==> config.mk <==
export PLATFORM = asap7
export DESIGN_NAME = multi_button_debouncer
export DESIGN_NICKNAME = d
export VERILOG_FILES = /design/src/rtl/debounce_pkg.sv /design/src/rtl/debounce_channel.sv /design/src/rtl/multi_button_debouncer.sv
export SDC_FILE = /design/constraint.sdc
export NUM_CORES = 1
export LEC_CHECK = 0
export ABC_CLOCK_PERIOD_IN_PS = 490
export BUFFER_PORTS_ARGS = -buffer_cell BUFx2_ASAP7_75t_R
export CELL_PAD_IN_SITES_DETAIL_PLACEMENT = 1
export CELL_PAD_IN_SITES_GLOBAL_PLACEMENT = 1
export CORE_MARGIN = 1
export CORE_UTILIZATION = 40
export CORNER = BC
export CTS_CLUSTER_SIZE = 40
export DETAILED_ROUTE_END_ITERATION = 6
export PLACE_DENSITY_LB_ADDON = 0.1
export SKIP_LAST_GASP = 1
export SLEW_MARGIN = 15
export SYNTH_ARGS = -nofsm -noshare
export SYNTH_HDL_FRONTEND = slang
export SYNTH_SLANG_ARGS = --single-unit
==> constraint.sdc <==
# times in ps, capacitances in fF
create_clock -name clk -period 490 [get_ports clk]
set_clock_uncertainty 15 [all_clocks]
set_input_delay 73.5 -clock clk [delete_from_list [all_inputs] [get_ports clk]]
set_output_delay 73.5 -clock clk [all_outputs]
set_load 0.5 [all_outputs]
==> src/rtl/debounce_pkg.sv <==
// Shared constants and width helper for the push-button debouncer.
package debounce_pkg;

    localparam int unsigned DB_CYCLES_DEFAULT = 1000;

    // Smallest counter width w with 2**w > cycles.
    function automatic int unsigned min_cnt_w(input int unsigned cycles);
        return $clog2(cycles + 1);
    endfunction

endpackage

==> src/rtl/debounce_channel.sv <==
// Single-channel debounce filter: persistence counter, stable level flop, registered edge pulses.
module debounce_channel
    import debounce_pkg::*;
#(
    parameter int unsigned DB_CYCLES = DB_CYCLES_DEFAULT,
    parameter int unsigned CNT_W     = 10,
    parameter logic        RST_VAL   = 1'b0
) (
    input  logic i_clk,
    input  logic i_rst,
    input  logic i_sample,
    output logic o_level,
    output logic o_rise,
    output logic o_fall,
    output logic o_event_nxt
);

    localparam logic [CNT_W-1:0] LP_LAST = CNT_W'(DB_CYCLES - 1);

    logic [CNT_W-1:0] r_count;
    logic             r_level;
    logic             r_rise;
    logic             r_fall;
    logic             w_differ;
    logic             w_accept;

    assign w_differ = (i_sample != r_level);
    assign w_accept = w_differ && (r_count == LP_LAST);

    always_ff @(posedge i_clk) begin
        if (i_rst) begin
            r_count <= '0;
            r_level <= RST_VAL;
            r_rise  <= 1'b0;
            r_fall  <= 1'b0;
        end else begin
            r_rise <= w_accept &  i_sample;
            r_fall <= w_accept & ~i_sample;
            if (!w_differ) begin
                r_count <= '0;
            end else if (w_accept) begin
                r_level <= i_sample;
                r_count <= '0;
            end else begin
                r_count <= r_count + CNT_W'(1);
            end
        end
    end

    assign o_level     = r_level;
    assign o_rise      = r_rise;
    assign o_fall      = r_fall;
    // Lets the top register any_change in the same cycle as the pulses.
    assign o_event_nxt = w_accept;

endmodule

==> src/rtl/multi_button_debouncer.sv <==
// N-channel push-button debouncer with level and press/release pulses.
// Define DEBOUNCER_SYNC_EN to insert a 2-FF synchroniser per channel ahead of the filter.
module multi_button_debouncer
    import debounce_pkg::*;
#(
    parameter int unsigned N_CH      = 8,
    parameter int unsigned DB_CYCLES = DB_CYCLES_DEFAULT,
    parameter int unsigned CNT_W     = 10,
    parameter logic        RST_VAL   = 1'b0
) (
    input  logic            clk,
    input  logic            rst,
    input  logic [N_CH-1:0] btn_raw,
    output logic [N_CH-1:0] db_level,
    output logic [N_CH-1:0] db_rise,
    output logic [N_CH-1:0] db_fall,
    output logic            any_change
);

    if (CNT_W < min_cnt_w(DB_CYCLES)) begin : g_bad_cnt_w
        $error("CNT_W too small: 2**CNT_W must exceed DB_CYCLES");
    end
    if (DB_CYCLES < 2) begin : g_bad_db_cycles
        $error("DB_CYCLES must be at least 2");
    end
    if (N_CH < 1) begin : g_bad_n_ch
        $error("N_CH must be at least 1");
    end

    logic [N_CH-1:0] w_sample;
    logic [N_CH-1:0] w_event_nxt;
    logic            r_any_change;

`ifdef DEBOUNCER_SYNC_EN
    logic [N_CH-1:0] r_sync1;
    logic [N_CH-1:0] r_sync2;

    always_ff @(posedge clk) begin
        if (rst) begin
            r_sync1 <= {N_CH{RST_VAL}};
            r_sync2 <= {N_CH{RST_VAL}};
        end else begin
            r_sync1 <= btn_raw;
            r_sync2 <= r_sync1;
        end
    end

    assign w_sample = r_sync2;
`else
    assign w_sample = btn_raw;
`endif

    for (genvar g = 0; g < N_CH; g++) begin : g_ch
        debounce_channel #(
            .DB_CYCLES (DB_CYCLES),
            .CNT_W     (CNT_W),
            .RST_VAL   (RST_VAL)
        ) u_channel (
            .i_clk       (clk),
            .i_rst       (rst),
            .i_sample    (w_sample[g]),
            .o_level     (db_level[g]),
            .o_rise      (db_rise[g]),
            .o_fall      (db_fall[g]),
            .o_event_nxt (w_event_nxt[g])
        );
    end

    always_ff @(posedge clk) begin
        if (rst) begin
            r_any_change <= 1'b0;
        end else begin
            r_any_change <= |w_event_nxt;
        end
    end

    assign any_change = r_any_change;

endmodule

==> results.yml, run 1 <==
setup_path:
  regToRegEndpoint: "g_ch[4].u_channel.r_count[8]"
  cp-end-kind: "register"
  reg2reg_depth: 5
  worst_path_dominant_cell_family: "simple AND/OR/NAND/NOR gates"
  slowest_stage: "OR5x2"
  rr_startpoint: "g_ch[4].u_channel.r_count[5]"
  critPathRequiredTime_ps: 524
  cp.buffers_inverters: 1
  cp_cell_sequence: "OR4x1 > OR5x2 > INVx4 > NOR3x2 > OA211x2"
  reg2reg_slack_ps: 274
  cp_slowest_stage_delay_ps: 48
  crit_arrival_ps: 250
  cp_max_fo: 10
  critical_path_class: "reg -> reg"
  worstSetupStartpointType: "register"
global_routing:
  grt_pass1_vias: 3775
  use_m3_pct: 11.3
  grt_pass1_wl_um: 1670
  use_m4_pct: 2.14
  grt.overflow.total: 0
  grt_busiest_layer: "M2"
  use_m2_pct: 13.7
  grtUsageTotal_pct: 6.01
  grt_max_degree: 19
timing:
  layout_setup_ws_ps: 274
  setup-violations-final: 0
  period_share_pct: 44.1
  min_period_ps: 216
  drv_slew: 0
  rsz0062_at_grt: "false"
  worstMarginPinSlew_ps: 79.6
  hold_viol: 0
  slew_headroom_pct: 75.1
  clock.fmax_mhz: 4620
  tns_ps: 0
finish:
  post_layout_nonfiller_instances: 593
  fin_nets: 507
  fillers: 993
  layout-area-overhead-vs-synth_pct: 7.39
  drive_above_1_share_pct: 28.3
  antenna_cells: 0
die:
  pin_count: 35
  coreArea_um2: 157
  fp-row-count: 46
  die_x_um: 14.7
  start_util_pct: 40.9
  die_area_um2: 215
  fp.dieH_um: 14.7
yosys:
  yosysWarnings: 1
  synth_area_per_cell_um2: 0.133
  synth.distinct_cells: 24
  synth_cells: 482
  ys_seq_area_share_pct: 47.7
  syn_area_um2: 64.2
  synth_nets: 492
  ys_ff_latch: 105
detailed_routing:
  wl_per_cell_um: 1.71
  drt_pass1_iterations: 2
  vias: 3736
  dr_wl_m3_um: 461
  vias_per_cell: 6.30
  m4WireLength_um: 46
  drcViolationCount: 0
  ant_nets: 0
  wl_m2_um: 472
  drtIter0Drc: 92
  routed_wl_um: 1010
status:
  status: "completed"
placement:
  gp_congestion: 0.525
  hpwl_um: 744
  place_inst: 578
  io_buffers: 34
  place_ws_ps: 217
worst_hold_path:
  hp-start: "btn_raw[1]"
  hold_path_class: "in -> reg"
  min_to: "g_ch[1].u_channel.o_rise"
  min_delay_path_depth: 2
clock_tree:
  cts_setup_buffers: 0
  ctsHoldBuffers: 0
  cts_sinks: 105
  htree_levels: 3
  cts_resized: 0
  cts_made_buffers: 9
  clock_latency_ps: 50
  clkTransAtPathRegs_ps: 22
  clockBufferDepth: 2
  cts_root_buf: "BUFx4"
  cts_tree: "built"
pwr:
  p_leak_nw: 42.7
  power_density_nw_per_um2: 7790
  finalPower_w: 0.000537
  ir_drop_v: 0.00266
run:
  cap_violations: 0
[per-stage QoR]
stage / util [%] / hold slack [ps] / cell area, um^2
finish: 43.9 / 21.0 / 68.9
global route: 43.9 / 17.7 / 68.9
CTS: 43.9 / 19.1 / 68.9
detailed placement: 42.8 / 30.5 / 67.1
global placement: 42.8 / 30.5 / 67.1
floorplan: - / 29.0 / 64.2
[worst max path at each step]
stage / slack (ps) / depth (start not counted) / to / start
after floorplan: 266 / 5 / g_ch[4].u_channel.r_count[8] / btn_raw[4]
after global placement: 223 / 4 / g_ch[5].u_channel.r_count[6] / rst
after detailed placement: 217 / 4 / g_ch[5].u_channel.r_count[3] / rst
after CTS: 273 / 2 / db_level[5] / g_ch[5].u_channel.o_level
after global routing: 266 / 5 / g_ch[4].u_channel.r_count[8] / g_ch[4].u_channel.r_count[5]
final: 274 / 5 / g_ch[4].u_channel.r_count[8] / g_ch[4].u_channel.r_count[5]
[kinds of logic after synthesis]
group	count (synthesis)	share of synthesized area (%)
xor+xnor	22	5.50
compound gates	23	4.16
simple gates	249	35.5
flops	105	47.7
buf+inv	83	7.09
[routing by layer]
| metal | share of wire (%) | vias to the layer above |
|---|---|---|
| M2 | 47 | 2021 |
| M5 | 3.2 | 0 |
| M4 | 4.5 | 27 |
| M3 | 46 | 82 |
| M1 | - | 1606 |
| M6 | 0 | 0 |
| M7 | 0 | - |
[cell usage in the layout, fill, tap and decap left out, types with 2 or more instances in the layout]
master / count
OR5x1: 11
BUFx2: 34
OR3x1: 35
INVx3: 2
DFFHQNx1: 105
XOR2x2: 21
AND2x2: 22
OA211x2: 11
INVx1: 52
BUFx12: 2
AND3x1: 67
OR2x2: 31
NOR2x1: 6
NAND2x1: 54
OR4x1: 16
OAI21x1: 11
BUFx4: 9
[registers in the layout (all words and copies together) (netlist names)]
register,count
any_change,1
g_ch.u_channel.o_fall,8
g_ch.u_channel.o_level,8
g_ch.u_channel.o_rise,8
g_ch.u_channel.r_count,80
[final cells by class]
class	instances	area (um^2)	area share, %
clock buffers	12	1.50	2.18
flip-flops and latches	105	30.6	44.4
clock inverters	3	0.262	0.381
repair buffers	34	2.48	3.60
multi-input cells	294	29.0	42.1
inverters	53	2.36	3.43
well taps	92	2.68	3.89
[power breakdown]
group | internal, W | switching (W) | leakage, nW
Combinational | 0.00000966 | 0.0000103 | 23.9
Sequential | 0.000323 | 0.00000365 | 17.3
Clock | 0.0000807 | 0.000109 | 1.42
[synthesized netlist by cell type]
library cell,n,area [um^2]
AND3x1,67,5.86
OR4x1,16,1.63
INVx1,52,2.27
NOR3x1,1,0.160
AND4x2,1,0.117
AND2x2,22,1.92
OR3x4,1,0.131
OR2x4,1,0.117
XOR2x2,21,3.37
OR5x1,11,1.28
BUFx2,30,2.19
XNOR2x2,1,0.160
OA211x2,11,1.28
OAI21x1,11,1.28
OR2x2,31,2.71
NOR2x1,6,0.525
OA21x2,1,0.102
OR5x2,1,0.131
NOR3x2,1,0.292
INVx4,1,0.0875
DFFHQNx1,105,30.6
OR3x1,35,3.06
NAND2x1,54,4.72
AND5x1,1,0.117
Note: power is estimated with default switching activity, not from simulation.
==> run 2, diff against run 1 <==
--- a/config.mk
+++ b/config.mk
@@ -5,7 +5,8 @@
 export SDC_FILE = /design/constraint.sdc
 export NUM_CORES = 1
 export LEC_CHECK = 0
-export ABC_CLOCK_PERIOD_IN_PS = 490
+export ABC_AREA = 1
+export ABC_CLOCK_PERIOD_IN_PS = 226
 export BUFFER_PORTS_ARGS = -buffer_cell BUFx2_ASAP7_75t_R
 export CELL_PAD_IN_SITES_DETAIL_PLACEMENT = 1
 export CELL_PAD_IN_SITES_GLOBAL_PLACEMENT = 1
==> constraint.sdc (replaced) <==
# times in ps, capacitances in fF
create_clock -name clk -period 226 [get_ports clk]
set_clock_uncertainty 15 [all_clocks]
set_input_delay 33.9 -clock clk [delete_from_list [all_inputs] [get_ports clk]]
set_output_delay 33.9 -clock clk [all_outputs]
set_load 0.5 [all_outputs]
==> run 2 against run 1 <==
Compared with the run above:
- sequential share of layout area decreased by 6.2 points
- first-iteration DRC count decreased by 46%
- count of clock-buffer cells in the layout increased by 2
- die area increased by 12%
- core utilization increased by 1.1 points
- critical endpoint is now g_ch[1].u_channel.r_count[9]
- wire length increased by 10%
==> results.yml, run 2 <==
status:
  status: "completed"
global_routing:
  grt_pass1_wl_um: 1920
  grt_max_degree: 16
  grt_pass1_vias: 4381
  grt.overflow.total: 0
  grtUsageTotal_pct: 5.94
finish:
  mostFrequentLayoutCells: "DFFHQNx1 (105), INVx1 (94), NOR2x1 (64)"
  largest_reg_flops: 80
  antenna_cells: 0
  final_common_cell: "DFFHQNx1"
  post_layout_nonfiller_instances: 713
  drive_above_1_share_pct: 25.5
  layout-area-overhead-vs-synth_pct: 9.43
  largest_register: "g_ch.u_channel.r_count"
  fin_nets: 621
yosys:
  synth.distinct_cells: 29
  async_flop_share_pct: 0
  yosys.area.top_type_share_pct: 41.9
  synth_most_common_cell: "DFFHQNx1"
  ys_ff_latch: 105
  synthTopCellsByCount: "DFFHQNx1 (105), INVx1 (94), NOR2x1 (64), NAND2x1 (60), AND3x1 (49)"
  synth_ff_type: "DFFHQNx1"
  post-synth-top-area-cell: "DFFHQNx1"
  ys_seq_area_share_pct: 41.9
  synth_area_per_cell_um2: 0.128
  synth.area.top_cells: "DFFHQNx1 (42%), NOR2x1 (7.7%), NAND2x1 (7.2%)"
  synth_cells: 571
  syn_area_um2: 73.1
  yosysWarnings: 1
  synth_nets: 581
placement:
  io_buffers: 34
  place_inst: 680
  gp_congestion: 0.547
  hpwl_um: 858
setup_path:
  worstSetupStartpointType: "register"
  cp-end-kind: "register"
  reg2reg_depth: 7
  critPathRequiredTime_ps: 253
  crit_arrival_ps: 226
  cp_max_fo: 8
  critical_path_class: "reg -> reg"
detailed_routing:
  vias_per_cell: 5.96
  wl_per_cell_um: 1.56
  routed_wl_um: 1110
  drt_pass1_iterations: 2
  drtIter0Drc: 50
  ant_nets: 0
  vias: 4246
  drcViolationCount: 0
timing:
  period_share_pct: 88.2
  hold_viol: 0
  worstMarginPinSlew_ps: 78.8
  tns_ps: 0
  min_period_ps: 199
  setup-violations-final: 0
  drv_slew: 0
  clock.fmax_mhz: 5020
  rsz0062_at_grt: "false"
  slew_headroom_pct: 75.4
die:
  die_area_um2: 241
  start_util_pct: 41.1
  pin_count: 35
  die_x_um: 15.5
  fp-row-count: 49
  fp.dieH_um: 15.5
  coreArea_um2: 178
worst_hold_path:
  min_delay_path_depth: 4
  hold_path_class: "in -> reg"
pwr:
  power_density_nw_per_um2: 14800
  ir_drop_v: 0.00385
  p_leak_nw: 46.8
clock_tree:
  clkTransAtPathRegs_ps: 23
  cts_sinks: 105
  cts_root_buf: "BUFx4"
  clock_latency_ps: 50
  cts_made_buffers: 9
  cts_tree: "built"
  cts_setup_buffers: 0
  cts_resized: 0
  clockBufferDepth: 2
  htree_levels: 3
run:
  cap_violations: 0
[run 2: changes by cell type in the layout (fill, tap and decap cells not counted), sizes merged, moves of 24 or more]
cell / delta
OR2: -27
NOR2: +65
OR3: -35
BUF: +24
INV: +46
[run 2: report_power, final]
part           switching, W  internal [W]  total (W)
clock network      0.000227      0.000189   0.000416
registers        0.00000695      0.000700   0.000707
logic             0.0000356     0.0000262  0.0000618
total              0.000269      0.000916    0.00118
[run 2: through the flow]
stage	setup slack, ps	power, W	utilization (%)	hold slack (ps)	cell area (um^2)
after floorplan	36.6	0.000779	-	15.3	73.1
after global placement	28.6	0.000791	43.2	21.4	76.9
after detailed placement	23.4	0.000792	43.2	21.8	76.9
after CTS	26.6	0.00120	45.0	0.0322	80.0
after global routing	17.5	0.00122	45.0	0.242	80.0
final	26.7	0.00118	45.0	2.67	80.0
[run 2: logic make-up after synthesis]
logic type             Yosys count  share of synthesized area, %
AO/OA/AOI/OAI                   56                          8.43
XOR/XNOR                        19                          4.17
buffers and inverters          128                          8.87
flip-flops                     105                          41.9
AND/OR/NAND/NOR                263                          36.7
[run 2: worst max-delay path, cell delays in order (launching register included)]
cell and delay (ps):
DFFHQNx1 53, NOR2x2 19, NAND2x2 15, NOR2x1 13, AND2x2 21, AOI21x1 27, OAI21x1 15, AOI21x1 11
[run 2: path summary, 6_finish.rpt]
check	from	to	slack (ps)
worst max-delay path	g_ch[1].u_channel.r_count[0]	g_ch[1].u_channel.r_count[9]	27
worst min-delay path	btn_raw[6]	g_ch[6].u_channel.o_fall	3
worst max register to register	g_ch[1].u_channel.r_count[0]	g_ch[1].u_channel.r_count[9]	27
worst min register to register	g_ch[0].u_channel.r_count[8]	g_ch[0].u_channel.r_count[8]	22
[run 2: layer usage]
metal  routed length [um]  global-route usage [%]  up-vias
M1                      -                       -     1838
M2                    513                    13.7     2307
M3                    538                    11.8       73
M4                     33                    1.35       28
M5                     28                    2.04        0
M6                      0                       0        0
M7                      0                       0        -
[run 2: final cells by class]
| cell class | instances | area [um^2] |
|---|---|---|
| inverter | 101 | 4.52 |
| clock buffer | 14 | 1.74 |
| timing repair buffer | 56 | 4.20 |
| tap | 98 | 2.86 |
| fill | 1160 | 97.9 |
| sequential | 105 | 30.6 |
| clock inverter | 1 | 0.0729 |
| multi-input combinational | 338 | 36.0 |
[run 2: repair_timing]
item | 4_1_cts | 5_1_grt
setup endpoints to repair | 0 | 0
endpoints found under the hold margin | 25 | 0
hold buffers | 18 | 0
==> run 3, diff against run 2 <==
--- a/config.mk
+++ b/config.mk
@@ -10,6 +10,7 @@
 export BUFFER_PORTS_ARGS = -buffer_cell BUFx2_ASAP7_75t_R
 export CELL_PAD_IN_SITES_DETAIL_PLACEMENT = 1
 export CELL_PAD_IN_SITES_GLOBAL_PLACEMENT = 1
+export CORE_ASPECT_RATIO = 1.5
 export CORE_MARGIN = 1
 export CORE_UTILIZATION = 40
 export CORNER = BC
==> run 3 against run 2 <==
Compared with the run above:
- flip-flop and latch count stayed put
- critical path depth stayed put
- hold slack worse by 0.93 ps
- non-clock buffer count is 3 lower
- combinational power is 2% lower
- via count is 1.4% lower
- critical endpoint is now g_ch[1].u_channel.r_count[1]
==> results.yml, run 3 (same netlist as run 2, synthesis figures left out) <==
status:
  status: "completed"
die:
  coreArea_um2: 181
  die_area_um2: 242
  start_util_pct: 40.5
  die_x_um: 13.0
  fp-row-count: 61
  fp.dieH_um: 18.6
  pin_count: 35
finish:
  mostFrequentLayoutCells: "DFFHQNx1 (105), INVx1 (94), NOR2x1 (64)"
  final_common_cell: "DFFHQNx1"
  final_util_pct: 44.7
  largest_reg_flops: 80
  drive_above_1_share_pct: 25.3
  stdcell_area_um2: 80.7
  fin_nets: 618
  layout-area-overhead-vs-synth_pct: 10.4
  largest_register: "g_ch.u_channel.r_count"
  antenna_cells: 0
setup_path:
  critPathRequiredTime_ps: 252
  slowest_stage: "DFFHQNx1"
  cp_cell_sequence: "NOR2x2 > NAND2x2 > NOR2x1 > AND2x2 > AOI21x1 > INVx2 > NOR3x1"
  critical_path_class: "reg -> reg"
  worst_path_dominant_cell_family: "simple AND/OR/NAND/NOR gates"
  cp-end-kind: "register"
  cp.buffers_inverters: 1
  worstSetupStartpointType: "register"
  crit_arrival_ps: 225
  cp_max_fo: 8
  cp_slowest_stage_delay_ps: 53
detailed_routing:
  vias_per_cell: 5.70
  routed_wl_um: 1090
  drtIter0Drc: 36
  drcViolationCount: 0
  m4WireLength_um: 50
  routed.top_layer: "M5"
  wl_m2_um: 443
  vias: 4187
  drt_pass1_iterations: 3
  dr_wl_m3_um: 570
  ant_nets: 0
  wl_per_cell_um: 1.49
pwr:
  p_switching_w: 0.000276
  clockPowerShare_pct: 37.0
  sequentialPowerShare_pct: 58.0
  p_int_w: 0.000942
  finalPower_w: 0.00122
  ir_drop_v: 0.00598
  power_density_nw_per_um2: 15100
  p_leak_nw: 46.8
  sw_frac_of_total_pct: 22.7
  p_comb_share_pct: 4.9
placement:
  io_buffers: 34
  place_ws_ps: 24.4
  gp_congestion: 0.511
  place_area_um2: 77.6
  hpwl_um: 869
global_routing:
  grt_pass1_vias: 4432
  grt.overflow.total: 0
  grtUsageTotal_pct: 5.90
  grt_pass1_wl_um: 1890
  grt_max_degree: 17
timing:
  slew_headroom_pct: 75.2
  layout_setup_ws_ps: 26.7
  tns_ps: 0
  drv_slew: 0
  rsz0062_at_grt: "false"
  clock.fmax_mhz: 5020
  min_period_ps: 199
  period_share_pct: 88.2
  hold_viol: 0
  worstMarginPinSlew_ps: 79.3
  setup-violations-final: 0
clock_tree:
  cts_root_buf: "BUFx4"
  cts_sinks: 105
  cts_made_buffers: 9
  clockBufferDepth: 2
  clock_latency_ps: 50
  htree_levels: 3
  cts_tree: "built"
  clkTransAtPathRegs_ps: 22
  cts_setup_buffers: 0
worst_hold_path:
  hold_path_class: "in -> reg"
run:
  cap_violations: 0
run 3: cell types whose count changed in the layout (fill, tap and decap cells not counted), sizes merged:
cell  before  now
INV      102  103
BUF       70   67
run 3: what timing repair did:
item                                   CTS  global route
endpoints found under the hold margin   24             0
hold buffers                            15             0
gates resized for setup                  0             0
run 3: stage by stage:
stage / cells / hold WS [ps]
2_1_floorplan: 571 / 15.3
3_3_place_gp: 704 / 21.6
3_5_place_dp: 704 / 22.0
4_1_cts: 735 / 0.0212
5_1_grt: 735 / 0.00141
6_report: 735 / 1.74
run 3: per-layer routing:
layer	vias up	track usage, %
M1	1834	-
M2	2269	12.0
M3	63	12.8
M4	21	1.96
M5	0	1.92
M6	0	0
M7	-	0
run 3: worst paths after layout:
path | from | end | slack, ps | depth (start not counted)
max | g_ch[1].u_channel.r_count[0] | g_ch[1].u_channel.r_count[1] | 27 | 7
min | btn_raw[6] | g_ch[6].u_channel.o_fall | 2 | 4
max reg2reg | g_ch[1].u_channel.r_count[0] | g_ch[1].u_channel.r_count[1] | 27 | 7
min reg2reg | g_ch[0].u_channel.r_count[8] | g_ch[0].u_channel.r_count[8] | 22 | 1
run 3: tightest hold or removal path, stage by stage:
cell and delay (ps):
BUFx2 10, BUFx2 13, BUFx2 14, NOR2x1 8
run 3: cell type report:
class,instances,area [um^2]
fillers,1179,99.8
multi-input cells,338,36.0
well taps,122,3.56
repair buffers,53,3.92
clock buffers,14,1.90
inverters,101,4.52
flip-flops and latches,105,30.6
clock inverters,2,0.175
run 3: power by group through the flow:
stage	Clock, W	Combinational [W]	Sequential [W]
after CTS	0.000462	0.0000613	0.000707
after global placement	0	0.0000549	0.000736
after floorplan	0	0.0000437	0.000736
after detailed placement	0	0.0000554	0.000736
after global routing	0.000479	0.0000640	0.000708
final	0.000451	0.0000603	0.000707
